This design was run with modified .lib files in place of the original ASAP7 PDK's. Gate delays, capacitances and power were changed (see the excerpt below), so these are not the results of the original ASAP7. The PDK's .lef, .gds and wire RC files are unchanged.

<file path="src/rtl/icache_responder.sv">
// Direct-mapped, two-word-block instruction cache answering datapath fetches
// in the same cycle on a hit and refilling from memory on a miss.
module icache_responder #(
    parameter int SETS = 8,
    localparam int IDX_W = $clog2(SETS)
) (
    input  logic        CLK,
    input  logic        nRST,
    input  logic        imemREN,
    input  logic [31:0] imemaddr,
    output logic        ihit,
    output logic [31:0] imemload,
    input  logic        flush,
    output logic        iREN,
    output logic [31:0] iaddr,
    input  logic        iwait,
    input  logic [31:0] iload,
    output logic [31:0] hit_count,
    output logic [31:0] miss_count
);

    localparam int TAG_W = 32 - 3 - IDX_W;

    typedef enum logic [1:0] {IDLE, FETCH0, FETCH1} state_t;

    state_t             state_reg, state_next;
    logic [TAG_W-1:0]   miss_tag_reg;
    logic [IDX_W-1:0]   miss_idx_reg;
    logic               flush_pending_reg;
    logic [31:0]        hit_count_reg, miss_count_reg;

    logic [SETS-1:0]    valid_reg;
    logic [TAG_W-1:0]   tag_mem  [SETS];
    logic [31:0]        data_mem [SETS][2];

    logic               req_offset;
    logic [IDX_W-1:0]   req_idx;
    logic [TAG_W-1:0]   req_tag;
    logic               unused_addr_bits;

    logic               line_match;
    logic               miss_start;
    logic               word_accept;
    logic               fill_done;
    logic               clear_all;

    assign req_offset       = imemaddr[2];
    assign req_idx          = imemaddr[2+IDX_W:3];
    assign req_tag          = imemaddr[31:3+IDX_W];
    assign unused_addr_bits = ^imemaddr[1:0];

    assign line_match  = valid_reg[req_idx] && (tag_mem[req_idx] == req_tag);
    assign miss_start  = (state_reg == IDLE) && imemREN && !line_match;
    assign word_accept = (state_reg != IDLE) && !iwait;
    assign fill_done   = (state_reg == FETCH1) && !iwait;
    // A flush seen at any point of a fill also wipes the line being filled.
    assign clear_all   = ((state_reg == IDLE) && flush)
                       || (fill_done && (flush_pending_reg || flush));

    always_ff @(posedge CLK or negedge nRST) begin
        if (!nRST) begin
            state_reg <= IDLE;
        end else begin
            state_reg <= state_next;
        end
    end

    always_comb begin
        state_next = state_reg;
        case (state_reg)
            IDLE:    if (miss_start) state_next = FETCH0;
            FETCH0:  if (!iwait)     state_next = FETCH1;
            FETCH1:  if (!iwait)     state_next = IDLE;
            default:                 state_next = IDLE;
        endcase
    end

    always_comb begin
        ihit     = 1'b0;
        imemload = 32'd0;
        iREN     = 1'b0;
        iaddr    = 32'd0;
        case (state_reg)
            IDLE: begin
                ihit     = imemREN && line_match;
                imemload = data_mem[req_idx][req_offset];
            end
            FETCH0: begin
                iREN  = 1'b1;
                iaddr = {miss_tag_reg, miss_idx_reg, 1'b0, 2'b00};
            end
            FETCH1: begin
                iREN  = 1'b1;
                iaddr = {miss_tag_reg, miss_idx_reg, 1'b1, 2'b00};
            end
            default: ;
        endcase
    end

    always_ff @(posedge CLK or negedge nRST) begin
        if (!nRST) begin
            miss_tag_reg      <= '0;
            miss_idx_reg      <= '0;
            flush_pending_reg <= 1'b0;
            hit_count_reg     <= 32'd0;
            miss_count_reg    <= 32'd0;
        end else begin
            if (miss_start) begin
                miss_tag_reg   <= req_tag;
                miss_idx_reg   <= req_idx;
                miss_count_reg <= miss_count_reg + 32'd1;
            end
            if (ihit) begin
                hit_count_reg <= hit_count_reg + 32'd1;
            end
            if (fill_done) begin
                flush_pending_reg <= 1'b0;
            end else if ((state_reg != IDLE) && flush) begin
                flush_pending_reg <= 1'b1;
            end
        end
    end

    // Valid is only raised when the second word lands, so a half-filled line never hits.
    always_ff @(posedge CLK or negedge nRST) begin
        if (!nRST) begin
            valid_reg <= '0;
        end else if (clear_all) begin
            valid_reg <= '0;
        end else if (fill_done) begin
            valid_reg[miss_idx_reg] <= 1'b1;
        end
    end

    always_ff @(posedge CLK) begin
        if (word_accept) begin
            data_mem[miss_idx_reg][state_reg == FETCH1] <= iload;
        end
        if (fill_done) begin
            tag_mem[miss_idx_reg] <= miss_tag_reg;
        end
    end

    assign hit_count  = hit_count_reg;
    assign miss_count = miss_count_reg;

endmodule

</file>
<file path="config.mk">
export PLATFORM = asap7
export DESIGN_NAME = icache_responder
export DESIGN_NICKNAME = d
export VERILOG_FILES = /design/src/rtl/icache_responder.sv
export SDC_FILE = /design/constraint.sdc
export NUM_CORES = 1
export LEC_CHECK = 0
export BUFFER_PORTS_ARGS = -buffer_cell BUFx2_ASAP7_75t_R
export CORE_UTILIZATION = 35
export CORNER = TC
export CTS_CLUSTER_SIZE = 30
export DETAILED_ROUTE_END_ITERATION = 10
export HOLD_SLACK_MARGIN = 5.0
export SYNTH_ARGS = -nofsm -noshare
export SYNTH_HDL_FRONTEND = slang
export SYNTH_SLANG_ARGS = --single-unit
export TC_NLDM_LIB_FILES = /design/modified/asap7sc7p5t_AO_RVT_TT_nldm_211120.lib /design/modified/asap7sc7p5t_INVBUF_RVT_TT_nldm_220122.lib /design/modified/asap7sc7p5t_OA_RVT_TT_nldm_211120.lib /design/modified/asap7sc7p5t_SIMPLE_RVT_TT_nldm_211120.lib /design/modified/asap7sc7p5t_SEQ_RVT_TT_nldm_220123.lib
</file>
<file path="constraint.sdc">
# times in ps, capacitances in fF
create_clock -name CLK -period 840 [get_ports CLK]
set_clock_uncertainty 10 [all_clocks]
set_input_delay 126 -clock CLK [delete_from_list [all_inputs] [get_ports CLK]]
set_output_delay 126 -clock CLK [all_outputs]
set_load 1 [all_outputs]
</file>
<file path="asap7_excerpts/config.mk">
# From asap7/config.mk (excerpt)
# The design's config.mk overrides what is set with ?=.
export DONT_USE_CELLS          = *x1p*_ASAP7* *xp*_ASAP7*
export DONT_USE_CELLS          += SDF* ICG*
export PLACE_DENSITY ?= 0.60
export MIN_ROUTING_LAYER       ?= M2
export MIN_CLK_ROUTING_LAYER   ?= M4
export MAX_ROUTING_LAYER       ?= M7
</file>
<file path="asap7_excerpts/tech.lef">
# From asap7/lef/asap7_tech_1x_201209.lef (excerpt)
LAYER M2
  TYPE ROUTING ;
  DIRECTION HORIZONTAL ;
  WIDTH 0.018 ;
  PITCH 0.045 0.036 ;
END M2
LAYER M3
  TYPE ROUTING ;
  DIRECTION VERTICAL ;
  PITCH 0.036 ;
  WIDTH 0.018 ;
END M3
LAYER M4
  TYPE ROUTING ;
  DIRECTION HORIZONTAL ;
  PITCH 0.048 ;
  WIDTH 0.024 ;
END M4
LAYER M5
  TYPE ROUTING ;
  DIRECTION VERTICAL ;
  PITCH 0.048 ;
  WIDTH 0.024 ;
END M5
LAYER M6
  TYPE ROUTING ;
  DIRECTION HORIZONTAL ;
  PITCH 0.064 ;
  WIDTH 0.032 ;
END M6
LAYER M7
  TYPE ROUTING ;
  DIRECTION VERTICAL ;
  PITCH 0.064 ;
  WIDTH 0.032 ;
  TYPE ROUTING ;
  DIRECTION VERTICAL ;
END M7
# From asap7/lef/asap7sc7p5t_28_R_1x_220121a.lef (excerpt)
SITE asap7sc7p5t
  CLASS CORE ;
  SIZE 0.054 BY 0.270 ;
END asap7sc7p5t
</file>
<file path="asap7_excerpts/setRC.tcl">
# From asap7/setRC.tcl (excerpt)
# kohm/um and fF/um, for estimates until the routed wires are extracted.
set_layer_rc -layer M2 -resistance 4.62311E-02 -capacitance 1.84542E-01
set_layer_rc -layer M3 -resistance 3.63251E-02 -capacitance 1.53955E-01
set_layer_rc -layer M4 -resistance 2.03083E-02 -capacitance 1.89434E-01
set_layer_rc -layer M5 -resistance 1.93005E-02 -capacitance 1.71593E-01
set_layer_rc -layer M6 -resistance 1.18619E-02 -capacitance 1.76146E-01
set_layer_rc -layer M7 -resistance 1.25311E-02 -capacitance 1.47030E-01
set_wire_rc -signal -resistance 3.23151E-02 -capacitance 1.73323E-01
set_wire_rc -clock -resistance 5.13971E-02 -capacitance 1.44549E-01
</file>
<file path="asap7_excerpts/modified/cells.lib">
/* Modified .lib (not the original ASAP7 values) */
/* An excerpt, not the whole library; the values are the modified ones that the flow read. Cells:
   for some kinds of gate, the type with the most total area after synthesis of the first run. It
   also covers part of the worst setup path after synthesis of the first run. Delay tables are given
   for some arcs of that path, cut to the rows and columns near its slews and loads. Of an arc's
   conditions, only those that set its delay on the path are kept. Further tables are examples, with
   their first few index points only. Units and nominal conditions, the same in each file, are given
   once. Other cells, attributes and tables are omitted. */
/* /design/modified/asap7sc7p5t_AO_RVT_TT_nldm_211120.lib (modified) */
library (asap7sc7p5t_AO_RVT_TT_nldm_211120) {
  delay_model : table_lookup;
  capacitive_load_unit (1,ff);
  leakage_power_unit : "1pW";
  time_unit : "1ps";
  voltage_unit : "1V";
  input_threshold_pct_fall : 50;
  input_threshold_pct_rise : 50;
  nom_voltage : 0.7;
  output_threshold_pct_fall : 50;
  output_threshold_pct_rise : 50;
  slew_lower_threshold_pct_fall : 10;
  slew_lower_threshold_pct_rise : 10;
  slew_upper_threshold_pct_fall : 90;
  slew_upper_threshold_pct_rise : 90;
  lu_table_template (delay_template_7x7_x1) {
    variable_1 : input_net_transition;
    variable_2 : total_output_net_capacitance;
  }
  power_lut_template (power_template_7x7_x1) {
    variable_1 : input_transition_time;
    variable_2 : total_output_net_capacitance;
  }
  cell (AO21x1_ASAP7_75t_R) {
    area : 0.08748;
    leakage_power () {
      value : 151.666;
    }
    pin (Y) {
      direction : output;
      function : "(A1 * A2) + (B)";
      max_capacitance : 46.08;
      internal_power () {
        related_pin : "B";
        when : "(!A1 * !A2)";
        rise_power (power_template_7x7_x1) {
          index_1 ("5, 10, 20");
          index_2 ("0.72, 1.44, 2.88");
          values ( \
            "0.177887, 0.185022, 0.190863", \
            "0.170565, 0.177297, 0.183353", \
            "0.163391, 0.169065, 0.176708" \
          );
        }
      }
    }
    pin (A1) {
      direction : input;
      capacitance : 0.556025;
    }
    pin (A2) {
      direction : input;
      capacitance : 0.57002;
    }
    pin (B) {
      direction : input;
      capacitance : 0.570737;
    }
  }
  cell (AOI211x1_ASAP7_75t_R) {
    area : 0.17496;
    pin (Y) {
      direction : output;
      function : "(!A1 * !B * !C) + (!A2 * !B * !C)";
      max_capacitance : 46.08;
      timing () {
        related_pin : "B";
        timing_sense : negative_unate;
        timing_type : combinational;
        when : "(!A1 * A2 * !C)";
        cell_rise (delay_template_7x7_x1) {
          index_1 ("10, 20, 40");
          index_2 ("1.44, 2.88");
          values ( \
            "26.0485, 37.9239", \
            "29.6233, 41.4983", \
            "35.7682, 48.6326" \
          );
        }
      }
    }
    pin (A1) {
      direction : input;
      capacitance : 0.821352;
    }
    pin (A2) {
      direction : input;
      capacitance : 0.905058;
    }
    pin (B) {
      direction : input;
      capacitance : 0.880672;
    }
    pin (C) {
      direction : input;
      capacitance : 0.96419;
    }
  }
}
/* /design/modified/asap7sc7p5t_INVBUF_RVT_TT_nldm_220122.lib (modified) */
library (asap7sc7p5t_INVBUF_RVT_TT_nldm_211120) {
  lu_table_template (delay_template_7x7_x1) {
    variable_1 : input_net_transition;
    variable_2 : total_output_net_capacitance;
  }
  cell (BUFx2_ASAP7_75t_R) {
    area : 0.0729;
    leakage_power () {
      value : 99.591;
    }
    pin (Y) {
      direction : output;
      function : "A";
      max_capacitance : 92.16;
      timing () {
        related_pin : "A";
        timing_sense : positive_unate;
        timing_type : combinational;
        cell_rise (delay_template_7x7_x1) {
          index_1 ("5, 10, 20, 40");
          index_2 ("1.44, 2.88, 5.76");
          values ( \
            "16.6249, 19.8799, 25.7453", \
            "18.3701, 21.5566, 27.5295", \
            "21.5415, 24.7495, 30.589", \
            "26.8002, 30.1088, 36.0092" \
          );
        }
      }
    }
    pin (A) {
      direction : input;
      capacitance : 0.368653;
    }
  }
  cell (INVx1_ASAP7_75t_R) {
    area : 0.04374;
    leakage_power () {
      value : 34.788;
    }
    pin (Y) {
      direction : output;
      function : "!A";
      max_capacitance : 46.08;
      timing () {
        related_pin : "A";
        timing_sense : negative_unate;
        timing_type : combinational;
        cell_rise (delay_template_7x7_x1) {
          index_1 ("5, 10, 20");
          index_2 ("0.72, 1.44, 2.88");
          values ( \
            "7.45972, 10.6286, 16.8215", \
            "9.39531, 12.5452, 18.6979", \
            "12.5207, 16.4901, 22.8578" \
          );
        }
      }
    }
    pin (A) {
      direction : input;
      capacitance : 0.409152;
    }
  }
}
/* /design/modified/asap7sc7p5t_OA_RVT_TT_nldm_211120.lib (modified) */
library (asap7sc7p5t_OA_RVT_TT_nldm_211120) {
  lu_table_template (delay_template_7x7_x1) {
    variable_1 : input_net_transition;
    variable_2 : total_output_net_capacitance;
  }
  cell (OA211x2_ASAP7_75t_R) {
    area : 0.11664;
    leakage_power () {
      value : 104.574;
    }
    pin (Y) {
      direction : output;
      function : "(A1 * B * C) + (A2 * B * C)";
      max_capacitance : 92.16;
      timing () {
        related_pin : "C";
        timing_sense : positive_unate;
        timing_type : combinational;
        when : "(A1 * A2 * B)";
        cell_fall (delay_template_7x7_x1) {
          index_1 ("10, 20");
          index_2 ("1.44, 2.88");
          values ( \
            "51.4017, 56.8261", \
            "55.9983, 61.4169" \
          );
        }
      }
    }
    pin (A1) {
      direction : input;
      capacitance : 0.434402;
    }
    pin (A2) {
      direction : input;
      capacitance : 0.460048;
    }
    pin (B) {
      direction : input;
      capacitance : 0.350493;
    }
    pin (C) {
      direction : input;
      capacitance : 0.359964;
    }
  }
}
/* /design/modified/asap7sc7p5t_SIMPLE_RVT_TT_nldm_211120.lib (modified) */
library (asap7sc7p5t_SIMPLE_RVT_TT_nldm_211120) {
  lu_table_template (delay_template_7x7_x1) {
    variable_1 : input_net_transition;
    variable_2 : total_output_net_capacitance;
  }
  power_lut_template (power_template_7x7_x1) {
    variable_1 : input_transition_time;
    variable_2 : total_output_net_capacitance;
  }
  cell (AND2x2_ASAP7_75t_R) {
    area : 0.08748;
    leakage_power () {
      value : 140.799;
    }
    pin (Y) {
      direction : output;
      function : "(A * B)";
      max_capacitance : 92.16;
      timing () {
        related_pin : "A";
        timing_sense : positive_unate;
        timing_type : combinational;
        cell_rise (delay_template_7x7_x1) {
          index_1 ("5, 10");
          index_2 ("1.44, 2.88");
          values ( \
            "22.9573, 27.1906", \
            "24.3883, 28.6088" \
          );
        }
      }
    }
    pin (A) {
      direction : input;
      capacitance : 0.463993;
    }
    pin (B) {
      direction : input;
      capacitance : 0.505269;
    }
  }
  cell (NAND2x1_ASAP7_75t_R) {
    area : 0.08748;
    leakage_power () {
      value : 116.781;
    }
    pin (Y) {
      direction : output;
      function : "(!A) + (!B)";
      max_capacitance : 46.08;
      timing () {
        related_pin : "B";
        timing_sense : negative_unate;
        timing_type : combinational;
        cell_fall (delay_template_7x7_x1) {
          index_1 ("20, 40");
          index_2 ("0.72, 1.44");
          values ( \
            "17.1625, 22.0228", \
            "21.6782, 28.3907" \
          );
        }
      }
    }
    pin (A) {
      direction : input;
      capacitance : 0.693128;
    }
    pin (B) {
      direction : input;
      capacitance : 0.693232;
    }
  }
  cell (NOR2x1_ASAP7_75t_R) {
    area : 0.08748;
    leakage_power () {
      value : 105.04;
    }
    pin (Y) {
      direction : output;
      function : "(!A * !B)";
      max_capacitance : 46.08;
      timing () {
        related_pin : "A";
        timing_sense : negative_unate;
        timing_type : combinational;
        cell_rise (delay_template_7x7_x1) {
          index_1 ("10, 20, 40, 80");
          index_2 ("0.72, 1.44, 2.88");
          values ( \
            "10.7035, 13.51, 19.024", \
            "13.0728, 16.1957, 21.7393", \
            "16.2322, 19.994, 26.5304", \
            "20.2249, 25.2129, 33.434" \
          );
        }
      }
      internal_power () {
        related_pin : "B";
        rise_power (power_template_7x7_x1) {
          index_1 ("5, 10, 20");
          index_2 ("0.72, 1.44, 2.88");
          values ( \
            "0.239485, 0.244179, 0.247551", \
            "0.231893, 0.239114, 0.241118", \
            "0.226679, 0.230527, 0.234803" \
          );
        }
      }
    }
    pin (A) {
      direction : input;
      capacitance : 0.821115;
    }
    pin (B) {
      direction : input;
      capacitance : 0.834088;
    }
  }
  cell (OR3x1_ASAP7_75t_R) {
    area : 0.08748;
    leakage_power () {
      value : 66.187;
    }
    pin (Y) {
      direction : output;
      function : "(A) + (B) + (C)";
      max_capacitance : 46.08;
    }
    pin (A) {
      direction : input;
      capacitance : 0.573764;
    }
    pin (B) {
      direction : input;
      capacitance : 0.53647;
    }
    pin (C) {
      direction : input;
      capacitance : 0.536748;
    }
  }
  cell (OR5x1_ASAP7_75t_R) {
    area : 0.11664;
    pin (Y) {
      direction : output;
      function : "(A) + (B) + (C) + (D) + (E)";
      max_capacitance : 46.08;
      timing () {
        related_pin : "C";
        timing_sense : positive_unate;
        timing_type : combinational;
        cell_fall (delay_template_7x7_x1) {
          index_1 ("10, 20");
          index_2 ("0.72, 1.44, 2.88");
          values ( \
            "61.7844, 68.1162, 78.2944", \
            "64.6265, 70.9783, 81.1674" \
          );
        }
      }
    }
    pin (A) {
      direction : input;
      capacitance : 0.501161;
    }
    pin (B) {
      direction : input;
      capacitance : 0.455577;
    }
    pin (C) {
      direction : input;
      capacitance : 0.453966;
    }
    pin (D) {
      direction : input;
      capacitance : 0.454577;
    }
    pin (E) {
      direction : input;
      capacitance : 0.490766;
    }
  }
  cell (TIEHIx1_ASAP7_75t_R) {
    area : 0.04374;
    leakage_power () {
      value : 0.648856;
    }
    pin (H) {
      direction : output;
      function : "1";
    }
  }
  cell (XNOR2x2_ASAP7_75t_R) {
    area : 0.16038;
    leakage_power () {
      value : 158.48;
    }
    pin (Y) {
      direction : output;
      function : "(A * B) + (!A * !B)";
      max_capacitance : 92.16;
      timing () {
        related_pin : "B";
        timing_sense : negative_unate;
        timing_type : combinational;
        when : "!A";
        cell_fall (delay_template_7x7_x1) {
          index_1 ("40, 80");
          index_2 ("1.44, 2.88");
          values ( \
            "59.8698, 65.0386", \
            "67.8634, 72.9948" \
          );
        }
      }
    }
    pin (A) {
      direction : input;
      capacitance : 0.797577;
    }
    pin (B) {
      direction : input;
      capacitance : 0.771085;
    }
  }
}
/* /design/modified/asap7sc7p5t_SEQ_RVT_TT_nldm_220123.lib (modified) */
library (asap7sc7p5t_SEQ_RVT_TT_nldm_220123) {
  lu_table_template (delay_template_7x7) {
    variable_1 : input_net_transition;
    variable_2 : total_output_net_capacitance;
  }
  power_lut_template (passive_power_template_7x1) {
    variable_1 : input_transition_time;
  }
  cell (DFFHQNx1_ASAP7_75t_R) {
    area : 0.2916;
    leakage_power () {
      value : 282.577;
    }
    pin (QN) {
      direction : output;
      function : "IQN";
      max_capacitance : 46.08;
      timing () {
        related_pin : "CLK";
        timing_sense : non_unate;
        timing_type : rising_edge;
        cell_rise (delay_template_7x7) {
          index_1 ("5, 10, 20");
          index_2 ("0.72, 1.44");
          values ( \
            "84.3941, 93.1653", \
            "87.5003, 96.2815", \
            "93.3653, 102.149" \
          );
        }
      }
    }
    pin (CLK) {
      direction : input;
      capacitance : 0.436757;
      internal_power () {
        when : "(!D * !QN)";
        fall_power (passive_power_template_7x1) {
          index_1 ("5, 10");
          values ( \
            "0.659913, 0.655966" \
          );
        }
      }
    }
    pin (D) {
      direction : input;
      capacitance : 0.514116;
    }
    ff (IQN,IQNN) {
      clocked_on : "CLK";
      next_state : "!D";
    }
  }
}
</file>
# results with the modified .lib
# The excerpt's cells in the synthesized netlist of the first run
# synth_cells_by_type
lib_cell	n	total_area_um2
DFFHQNx1	720	209.952
AO21x1	666	58.262
NOR2x1	467	40.853
NAND2x1	374	32.718
AND2x2	332	29.043
OA211x2	246	28.693
BUFx2	383	27.921
INVx1	292	12.772
XNOR2x2	62	9.944
OR3x1	90	7.873
OR5x1	14	1.633
AOI211x1	5	0.875
TIEHIx1	1	0.044
other types (25)	762	112.966
total	4414	573.548

# Slew, load and delay along the worst setup path after synthesis of the first run
# No wires, ideal clock.
# synth_path_start
path_kind	input-to-output
input_arrival_ps	126.0
# synth_path_arcs
lib_cell	pins	edge_in_out	input_transition_ps	fanout	load_fF	arc_delay_ps
BUFx3	A -> Y	rise -> rise	0.0	8	5.04	18.6
BUFx2	A -> Y	rise -> rise	18.4	10	4.98	28.5
BUFx3	A -> Y	rise -> rise	24.9	10	6.27	28.1
BUFx2	A -> Y	rise -> rise	22.0	10	5.34	30.3
NAND2x1	B -> Y	rise -> fall	26.4	1	0.35	15.8
OA211x2	C -> Y	fall -> fall	18.2	1	0.88	53.1
AOI211x1	B -> Y	fall -> rise	18.2	3	2.69	39.3
XNOR2x2	B -> Y	rise -> fall	62.1	2	0.99	62.7
OR5x1	C -> Y	fall -> fall	16.4	1	0.50	61.7
OR5x1	A -> Y	fall -> fall	20.3	1	0.37	52.6
BUFx2	A -> Y	fall -> fall	18.9	8	4.22	28.0
BUFx2	A -> Y	fall -> fall	18.2	10	5.97	30.8
NOR2x1	A -> Y	fall -> rise	23.7	2	1.77	18.2
# synth_path_end
arrival_ps	593.5
required_time_ps	704.0
setup_slack_ps	110.5

# results with the modified .lib
==> results of run 1 <==
layer usage:
layer	vias up	GRT usage	wire, um
M1	14561	-	-
M6	0	0	0
M3	1594	0.172	6260
M4	263	0.0132	891
M5	0	0.0193	430
M2	21569	0.206	5480
M7	-	0	0
timing repair:
action / CTS / global route
hold buffers: 1 / 1
hold endpoints to repair: 16 / 1
gates resized for setup: 0 / 0
where the power goes:
group | internal [mW] | switching [mW]
Sequential | 2.39 | 0.296
Clock | 1.11 | 0.403
Combinational | 1.44 | 0.684
worst reg2reg max path, delay by kind of cell (launching register included):
family	cells	stage delay [ps]
DFF	1	137
and+or+nand+nor	8	524
xor gates and xnor gates	1	23
cell type report:
class                   count  area, um^2  share of cell area
flip-flops and latches    824         249               0.408
repair buffers            271        25.4              0.0416
tie cells                 106        4.64             0.00759
inverters                 293        13.0              0.0212
clock inverters            20        3.03             0.00496
well taps                 373        10.9              0.0178
clock buffers              90        24.0              0.0393
multi-input cells        2886         281               0.459
metrics by stage:
step                      cell area [um^2]  cells
after floorplan                        578   4518
after global placement                 584   4751
after detailed placement               584   4751
after CTS                              611   4862
after global routing                   611   4863
final                                  611   4863
path summary, 6_finish.rpt:
check | end | slack (ps) | cells after the start
setup reg to reg | hit_count[31] | 106 | 9
hold / removal | hit_count[1] | 25 | 4
hold reg to reg | tag_mem[3][1] | 85 | 1
setup / recovery | ihit | 54 | 10
min in group CLK | miss_tag_reg[9] | 36 | 2
max in group asynchronous | miss_count[28] | 678 | 4
cells in the final DEF (no fill, tap or decap), types with 32 or more instances in the layout:
master and n:
TIEHIx1 104, OA21x2 214, OAI21x1 105, NOR2x1 467, DFFASRHQNx1 104, OA211x2 246
AND2x2 332, INVx1 290, NAND2x1 374, AOI21x1 96, OR3x1 90, BUFx16f 56
AO21x1 666, DFFHQNx1 720, AND4x1 32, BUFx6f 76, XNOR2x2 62, BUFx2 193
AND3x1 57
cell families (layout without fill, tap and decap cells):
kind of cell,after synthesis,after routing,synth area share
compound gates,1372,1372,0.244
simple gates,1435,1435,0.223
flops,824,824,0.435
other cells,2,106,0.000153
xor+xnor,79,79,0.0224
buf+inv,702,674,0.0754
==> qor.yml, run 1 <==
status:
  outcome: "finished clean"
final_layout:
  regMostFlops: "data_mem"
  diodes: 0
  largest_register_ffs: 512
  fin_nets: 4511
  largest_registers: "data_mem x512, tag_mem x208"
  finalCoreUtilization: 0.376
  drive_gt1_frac: 0.288
  final.fill_count: 7596
  area_growth_pct: 6.56
drt:
  vias_per_cell: 7.81
  drt-initial-drc-count: 928
  drtAntennaViolNets: 0
  routedWlPerCell_um: 2.69
  first_pass_iters: 4
  drt_wl_total_um: 13100
  drc_errors: 0
  vias: 37987
critical_path:
  worstPathCellList: "BUFx6f > INVx8 > NAND2x1 > AO33x2 > AOI211x1 > XNOR2x2 > OR5x1 > OR5x1 > NOR2x1 > BUFx2"
  worstPathArrival_ps: 650
  critPathLaunchType: "input port"
  cp_data_required_time_ps: 704
  path_class: "in2out"
  crit_buf_inv: 3
  crit_top_cell: "OR5x1"
  cp_top_family: "simple AND/OR/NAND/NOR gates"
  cpMaxStageDelayCell: "OR5x1"
  critPathMaxStageDelay_ps: 82
  critPathMaxFanout: 71
  critPathCaptureType: "output port"
  crit_path_start: "imemaddr[4]"
  r2r-start: "hit_count[0]"
placed_design:
  io_buffers: 194
  place_congestion: 0.544
  post-place-ws_ps: 67.0
  hpwl_um: 7480
synth:
  synth-main-ff-cell: "DFFHQNx1"
  synth_top_area_frac: 0.366
  netlist_top_cells_count: "720 x DFFHQNx1, 666 x AO21x1, 467 x NOR2x1, 383 x BUFx2, 374 x NAND2x1"
  synthCells: 4414
  yosysMostFrequentCell: "DFFHQNx1"
  synthArstFlopShare: 0.126
  avgSynthCellArea_um2: 0.130
  ys_seq_area_frac: 0.435
  netlist_area_um2: 574
  ys_warn_count: 1
  ys_types: 38
  synthTopCellsByArea: "DFFHQNx1 37%, AO21x1 10%, NOR2x1 7.1%, DFFASRHQNx1 6.9%, NAND2x1 5.7%"
  synth.largest_area_cell: "DFFHQNx1"
  yosys_register_bits: 824
global_routing:
  grt_max_degree: 122
  grt_overflow: 0
  grt_pass1_vias: 33658
  track_usage: 0.0844
  grt_pass1_wl_um: 19400
die:
  io_pins: 199
  core_um2: 1630
  die_w_um: 42.5
  initial_utilization: 0.352
  fp-row-count: 149
  die-area_um2: 1800
  dieHeight_um: 42.5
sta:
  period_needed_ps: 786
  period_share: 0.935
  slew_headroom: 0.103
  setup_viol_count_final: 0
  slew_viol_final: 0
  hold_viol: 0
  setup_slack_ps: 54.3
  rsz0062_at_grt: "no"
  fmax_mhz: 1270
  fin_tns_setup_ps: 0
  tightest_slew_ps: 287
  hold_slack_ps: 24.8
worst_hold_path:
  min_path_type: "in2async"
clock_network:
  numCtsBuffers: 60
  root_buffer: "BUFx8"
  postCtsSetupRepairBufs: 0
  clkTransAtPathRegs_ps: 13
  clk_latency_ps: 104
  cts_sinks: 824
  clk_path_buf_depth: 3
  cts-htree-levels: 2
  tritoncts: "built"
power:
  p_total_mw: 6.32
  p_leak_nw: 532
  ir_drop_uv: 2990
  p_per_area_nw_per_um2: 10300
job:
  max_cap_viol_count: 0
Note: power is estimated with default switching activity, not from simulation.
==> run 2, diff against run 1 <==
Clock period 840 ps to 950 ps, I/O delays scaled along.
# results with the modified .lib
==> qor.yml, run 2 (synthesis gave the netlist of run 1 again) <==
final_layout:
  drive_gt1_frac: 0.286  # was 0.288
  layout_commonest_cell: "DFFHQNx1"  # unchanged
  stdcell_area_um2: 609  # was 611 um^2
  area_growth_pct: 6.20  # was 6.56%
  diodes: 0  # unchanged
  final_cell_mix: "720 x DFFHQNx1, 666 x AO21x1, 467 x NOR2x1"  # unchanged
  largest_registers: "data_mem x512, tag_mem x208"  # unchanged
  final.fill_count: 7636  # was 7596
  fin_nets: 4494  # was 4511
  fin_cells: 4849  # was 4863
  multiInputGateArea_um2: 281  # unchanged
  final-seq-area_um2: 249  # unchanged
  regMostFlops: "data_mem"  # unchanged
  largest_register_ffs: 512  # unchanged
critical_path:
  crit_path_start: "imemaddr[4]"  # unchanged
  worstPathArrival_ps: 720  # was 650 ps
  critPathCaptureType: "output port"  # unchanged
  critPathMaxFanout: 80  # was 71
  r2r_setup_slack_ps: 218  # was 106 ps
  r2r-start: "hit_count[0]"  # unchanged
  path_class: "in2out"  # unchanged
  reg2reg_to: "hit_count[31]"  # unchanged
  endpoint: "ihit"  # unchanged
  cp_data_required_time_ps: 798  # was 704 ps
  rr_worst_depth: 9  # unchanged
  critPathLaunchType: "input port"  # unchanged
power:
  ir_drop_uv: 2610  # was 2990 uV
  power_frac_seq: 0.425  # about the same
  power_frac_comb: 0.335  # was 0.336
  intPower_mw: 4.37  # was 4.93 mW
  p_total_mw: 5.58  # was 6.32 mW
  p_leak_nw: 529  # was 532 nW
  swShare: 0.218  # was 0.219
  clockPowerShare: 0.241  # was 0.239
  p_per_area_nw_per_um2: 9160  # was 10300 nW/um^2
  power.switching_mw: 1.21  # was 1.38 mW
drt:
  drc_errors: 0  # unchanged
  vias_per_cell: 7.73  # was 7.81
  drtAntennaViolNets: 0  # unchanged
  drt_wl_total_um: 12800  # was 13100 um
  first_pass_iters: 4  # unchanged
  vias: 37479  # was 37987
  routedWlPerCell_um: 2.64  # was 2.69 um
  drt-initial-drc-count: 756  # was 928
placed_design:
  io_buffers: 194  # unchanged
  place_area_um2: 582  # was 584 um^2
  hpwl_um: 7220  # was 7480 um
  place_congestion: 0.544  # about the same
  place_inst: 4737  # was 4751
clock_network:
  ctsHoldBuffers: 0  # was 1
  clk_path_buf_depth: 3  # unchanged
  postCtsResizedCells: 0  # unchanged
  cts-htree-levels: 2  # unchanged
  cts_sinks: 824  # unchanged
  numCtsBuffers: 59  # was 60
  clkTransAtPathRegs_ps: 13  # about the same
  tritoncts: "built"  # unchanged
  postCtsSetupRepairBufs: 0  # unchanged
  clk_latency_ps: 98  # was 104 ps
  root_buffer: "BUFx8"  # unchanged
job:
  max_cap_viol_count: 0  # unchanged
die:
  die_w_um: 42.5  # unchanged
  die-area_um2: 1800  # unchanged
  io_pins: 199  # unchanged
  core_um2: 1630  # unchanged
  fp-row-count: 149  # unchanged
  dieHeight_um: 42.5  # unchanged
  initial_utilization: 0.352  # unchanged
global_routing:
  grt_overflow: 0  # unchanged
  grt_pass1_vias: 33658  # unchanged
  grt_pass1_wl_um: 19100  # was 19400 um
  track_usage: 0.0829  # was 0.0844
  grt_max_degree: 138  # was 122
sta:
  tightest_slew_ps: 317  # was 287 ps
  period_share: 0.918
  slew_headroom: 0.0102  # was 0.103
  rsz0062_at_grt: "no"  # unchanged
  period_needed_ps: 872
  hold_viol: 0  # unchanged
  setup_viol_count_final: 0  # unchanged
  fin_tns_setup_ps: 0  # unchanged
  fmax_mhz: 1150
  slew_viol_final: 0  # unchanged
  hold_slack_ps: 23.3  # was 24.8 ps
status:
  outcome: "finished clean"  # unchanged
worst_hold_path:
  min_path_type: "in2async"  # unchanged
run 2: cell count changes in the layout (fill, tap and decap cells not counted), moves of 2 or more:
cell	change
BUFx10	+2
BUFx16f	-2
BUFx6f	-14
CKINVDCx8	+2
run 2: power groups by stage:
stage	registers (mW)	logic (mW)	clock network, mW
floorplan	2.36	1.69	0
global placement	2.41	1.85	0
detailed placement	2.41	1.86	0
CTS	2.37	1.87	1.35
global route	2.40	1.95	1.39
finish	2.37	1.87	1.34
run 2: stage by stage:
step | util | worst slack [ps]
after CTS | 0.374 | 104
final | 0.374 | 77.7
after global routing | 0.374 | 67.4
after global placement | 0.358 | 112
after floorplan | - | 187
after detailed placement | 0.358 | 103
run 2: worst max-delay path, cell delays in order:
cell	delay [ps]
BUFx6f	22
INVx8	84
NAND2x1	29
AO33x2	73
AOI211x1	24
XNOR2x2	64
OR5x1	73
OR5x1	71
BUFx6f	29
NOR2x1	17
BUFx2	21
run 2: routing by layer:
layer / GRT usage / share of wire / wire, um
M2: 0.199 / 0.42 / 5320
M3: 0.173 / 0.49 / 6270
M4: 0.0125 / 0.063 / 812
M5: 0.0184 / 0.032 / 409
M6: 0 / 0 / 0
M7: 0 / 0 / 0
run 2: worst min-delay path by stage:
stage                        start               to  slack [ps]  depth (start not counted)
global placement    tag_mem[7][14]   tag_mem[7][14]          85                          1
CTS                           nRST     hit_count[0]          17                          2
finish                        nRST     hit_count[0]          23                          2
detailed placement   tag_mem[7][1]    tag_mem[7][1]          86                          1
floorplan           tag_mem[3][10]   tag_mem[3][10]          83                          1
global route                  nRST  miss_tag_reg[8]          15                          2
run 2: area by class of cell:
cell class / count / share of cell area
Clock inverter: 19 / 0.00450
Tie cell: 106 / 0.00761
Clock buffer: 93 / 0.0401
Tap cell: 373 / 0.0179
Timing Repair Buffer: 255 / 0.0382
Sequential cell: 824 / 0.409
Inverter: 293 / 0.0213
Multi-Input combinational cell: 2886 / 0.461
==> run 3, diff against run 2 <==
Settings changed: CTS_CLUSTER_DIAMETER set to 50.
Clock period 950 ps to 874 ps, I/O delays scaled along.
# results with the modified .lib
==> qor.yml, run 3 (synthesis gave the netlist of run 1 again) <==
status:
  outcome: "finished clean"  # unchanged
critical_path:
  rr_worst_depth: 9  # unchanged
  cp_data_required_time_ps: 733  # was 798 ps
  path_class: "in2out"  # unchanged
  r2r_setup_slack_ps: 145  # was 218 ps
  critPathLaunchType: "input port"  # unchanged
  worstPathArrival_ps: 685  # was 720 ps
  critPathCaptureType: "output port"  # unchanged
  endpoint: "ihit"  # unchanged
  reg2reg_to: "hit_count[31]"  # unchanged
  critPathMaxFanout: 70  # was 80
  crit_path_start: "imemaddr[4]"  # unchanged
  r2r-start: "hit_count[0]"  # unchanged
die:
  die-area_um2: 1800  # unchanged
  die_w_um: 42.5  # unchanged
  io_pins: 199  # unchanged
  core_um2: 1630  # unchanged
  fp-row-count: 149  # unchanged
  dieHeight_um: 42.5  # unchanged
  initial_utilization: 0.352  # unchanged
sta:
  hold_viol: 0  # unchanged
  rsz0062_at_grt: "no"  # unchanged
  setup_slack_ps: 47.6  # was 77.7 ps
  setup_viol_count_final: 0  # unchanged
  tightest_slew_ps: 273  # was 317 ps
  fmax_mhz: 1210
  period_needed_ps: 826
  slew_headroom: 0.146  # was 0.0102
  hold_slack_ps: 21.0  # was 23.3 ps
  slew_viol_final: 0  # unchanged
  fin_tns_setup_ps: 0  # unchanged
  period_share: 0.945
drt:
  first_pass_iters: 4  # unchanged
  drt_wl_total_um: 12800  # about the same
  drtAntennaViolNets: 0  # unchanged
  vias: 37349  # was 37479
  drc_errors: 0  # unchanged
  vias_per_cell: 7.81  # was 7.73
  drt-initial-drc-count: 821  # was 756
  routedWlPerCell_um: 2.68  # was 2.64 um
final_layout:
  area_growth_pct: 3.40  # was 6.20%
  largest_register_ffs: 512  # unchanged
  final_cell_mix: "720 x DFFHQNx1, 666 x AO21x1, 467 x NOR2x1"  # unchanged
  diodes: 0  # unchanged
  fin_nets: 4471  # was 4494
  largest_registers: "data_mem x512, tag_mem x208"  # unchanged
  layout_commonest_cell: "DFFHQNx1"  # unchanged
  regMostFlops: "data_mem"  # unchanged
  fin_cells: 4781  # was 4849
  drive_gt1_frac: 0.275  # was 0.286
global_routing:
  grt_max_degree: 156  # was 138
  grt.m4_usage: 0.0108  # was 0.0125
  track_usage: 0.0823  # was 0.0829
  grt_pass1_wl_um: 19000  # was 19100 um
  busiest_layer: "M2"  # unchanged
  use_m2: 0.203  # was 0.199
  grt_pass1_vias: 33146  # was 33658
  grt_overflow: 0  # unchanged
  grt_use_m3: 0.170  # was 0.173
clock_network:
  cts-htree-levels: 1  # was 2
  clk_path_buf_depth: 3  # unchanged
  postCtsSetupRepairBufs: 0  # unchanged
  numCtsBuffers: 31  # was 59
  root_buffer: "BUFx8"  # unchanged
  cts_sinks: 824  # unchanged
  clk_latency_ps: 99  # was 98 ps
  clkTransAtPathRegs_ps: 21  # was 13 ps
  tritoncts: "built"  # unchanged
power:
  p_total_mw: 5.36  # was 5.58 mW
  ir_drop_uv: 2640  # was 2610 uV
  p_per_area_nw_per_um2: 9030  # was 9160 nW/um^2
  p_leak_nw: 512  # was 529 nW
placed_design:
  post-place-ws_ps: 69.3  # was 103 ps
  place_congestion: 0.542  # was 0.544
  io_buffers: 194  # unchanged
  hpwl_um: 7240  # was 7220 um
  place_inst: 4741  # was 4737
job:
  max_cap_viol_count: 0  # unchanged
worst_hold_path:
  min_path_type: "in2async"  # unchanged
## run 3: area by class of cell
class | count | area (um^2)
clock inverter | 1 | 0.437
multi-input combinational | 2886 | 281
tap | 373 | 10.9
fill | 7536 | 1030
clock buffer | 38 | 10.0
sequential | 824 | 249
inverter | 293 | 13.0
tie | 106 | 4.64
timing repair buffer | 260 | 23.9
## run 3: worst min path at each step
stage	cells after the start	slack, ps	to
after floorplan	0	83	flush_pending_reg
after global placement	1	85	tag_mem[7][11]
after detailed placement	1	86	tag_mem[3][23]
after CTS	3	17	hit_count[0]
after global routing	3	18	hit_count[0]
final	3	21	hit_count[0]
## run 3: power by group
group / switching (mW) / leakage [nW] / total, mW / internal, mW
Combinational: 0.657 / 278 / 2.03 / 1.38
Sequential: 0.283 / 223 / 2.56 / 2.28
Clock: 0.324 / 11.6 / 0.762 / 0.439
## run 3: repair_timing
action                     in CTS  in global routing
hold endpoints to repair        8                  0
gates resized for setup         0                  0
hold buffers                    1                  0
setup endpoints to repair       0                  0
## run 3: layer usage
metal	share of wire	routed length [um]
M7	0	0
M6	0	0
M5	0.030	379
M4	0.066	842
M3	0.48	6180
M2	0.42	5390
## run 3: per-stage QoR
stage / util / area (um^2)
finish: 0.364 / 593
global placement: 0.358 / 583
CTS: 0.364 / 593
detailed placement: 0.358 / 583
floorplan: - / 578
global route: 0.364 / 593
## run 3: worst max-delay path, cell delays in order
cell	delay [ps]
BUFx6f	20
INVx8	68
NAND2x1	28
AO33x2	72
AOI211x1	25
XNOR2x2	64
OR5x1	74
OR5x1	71
BUFx6f	28
NOR2x1	18
BUFx2	22
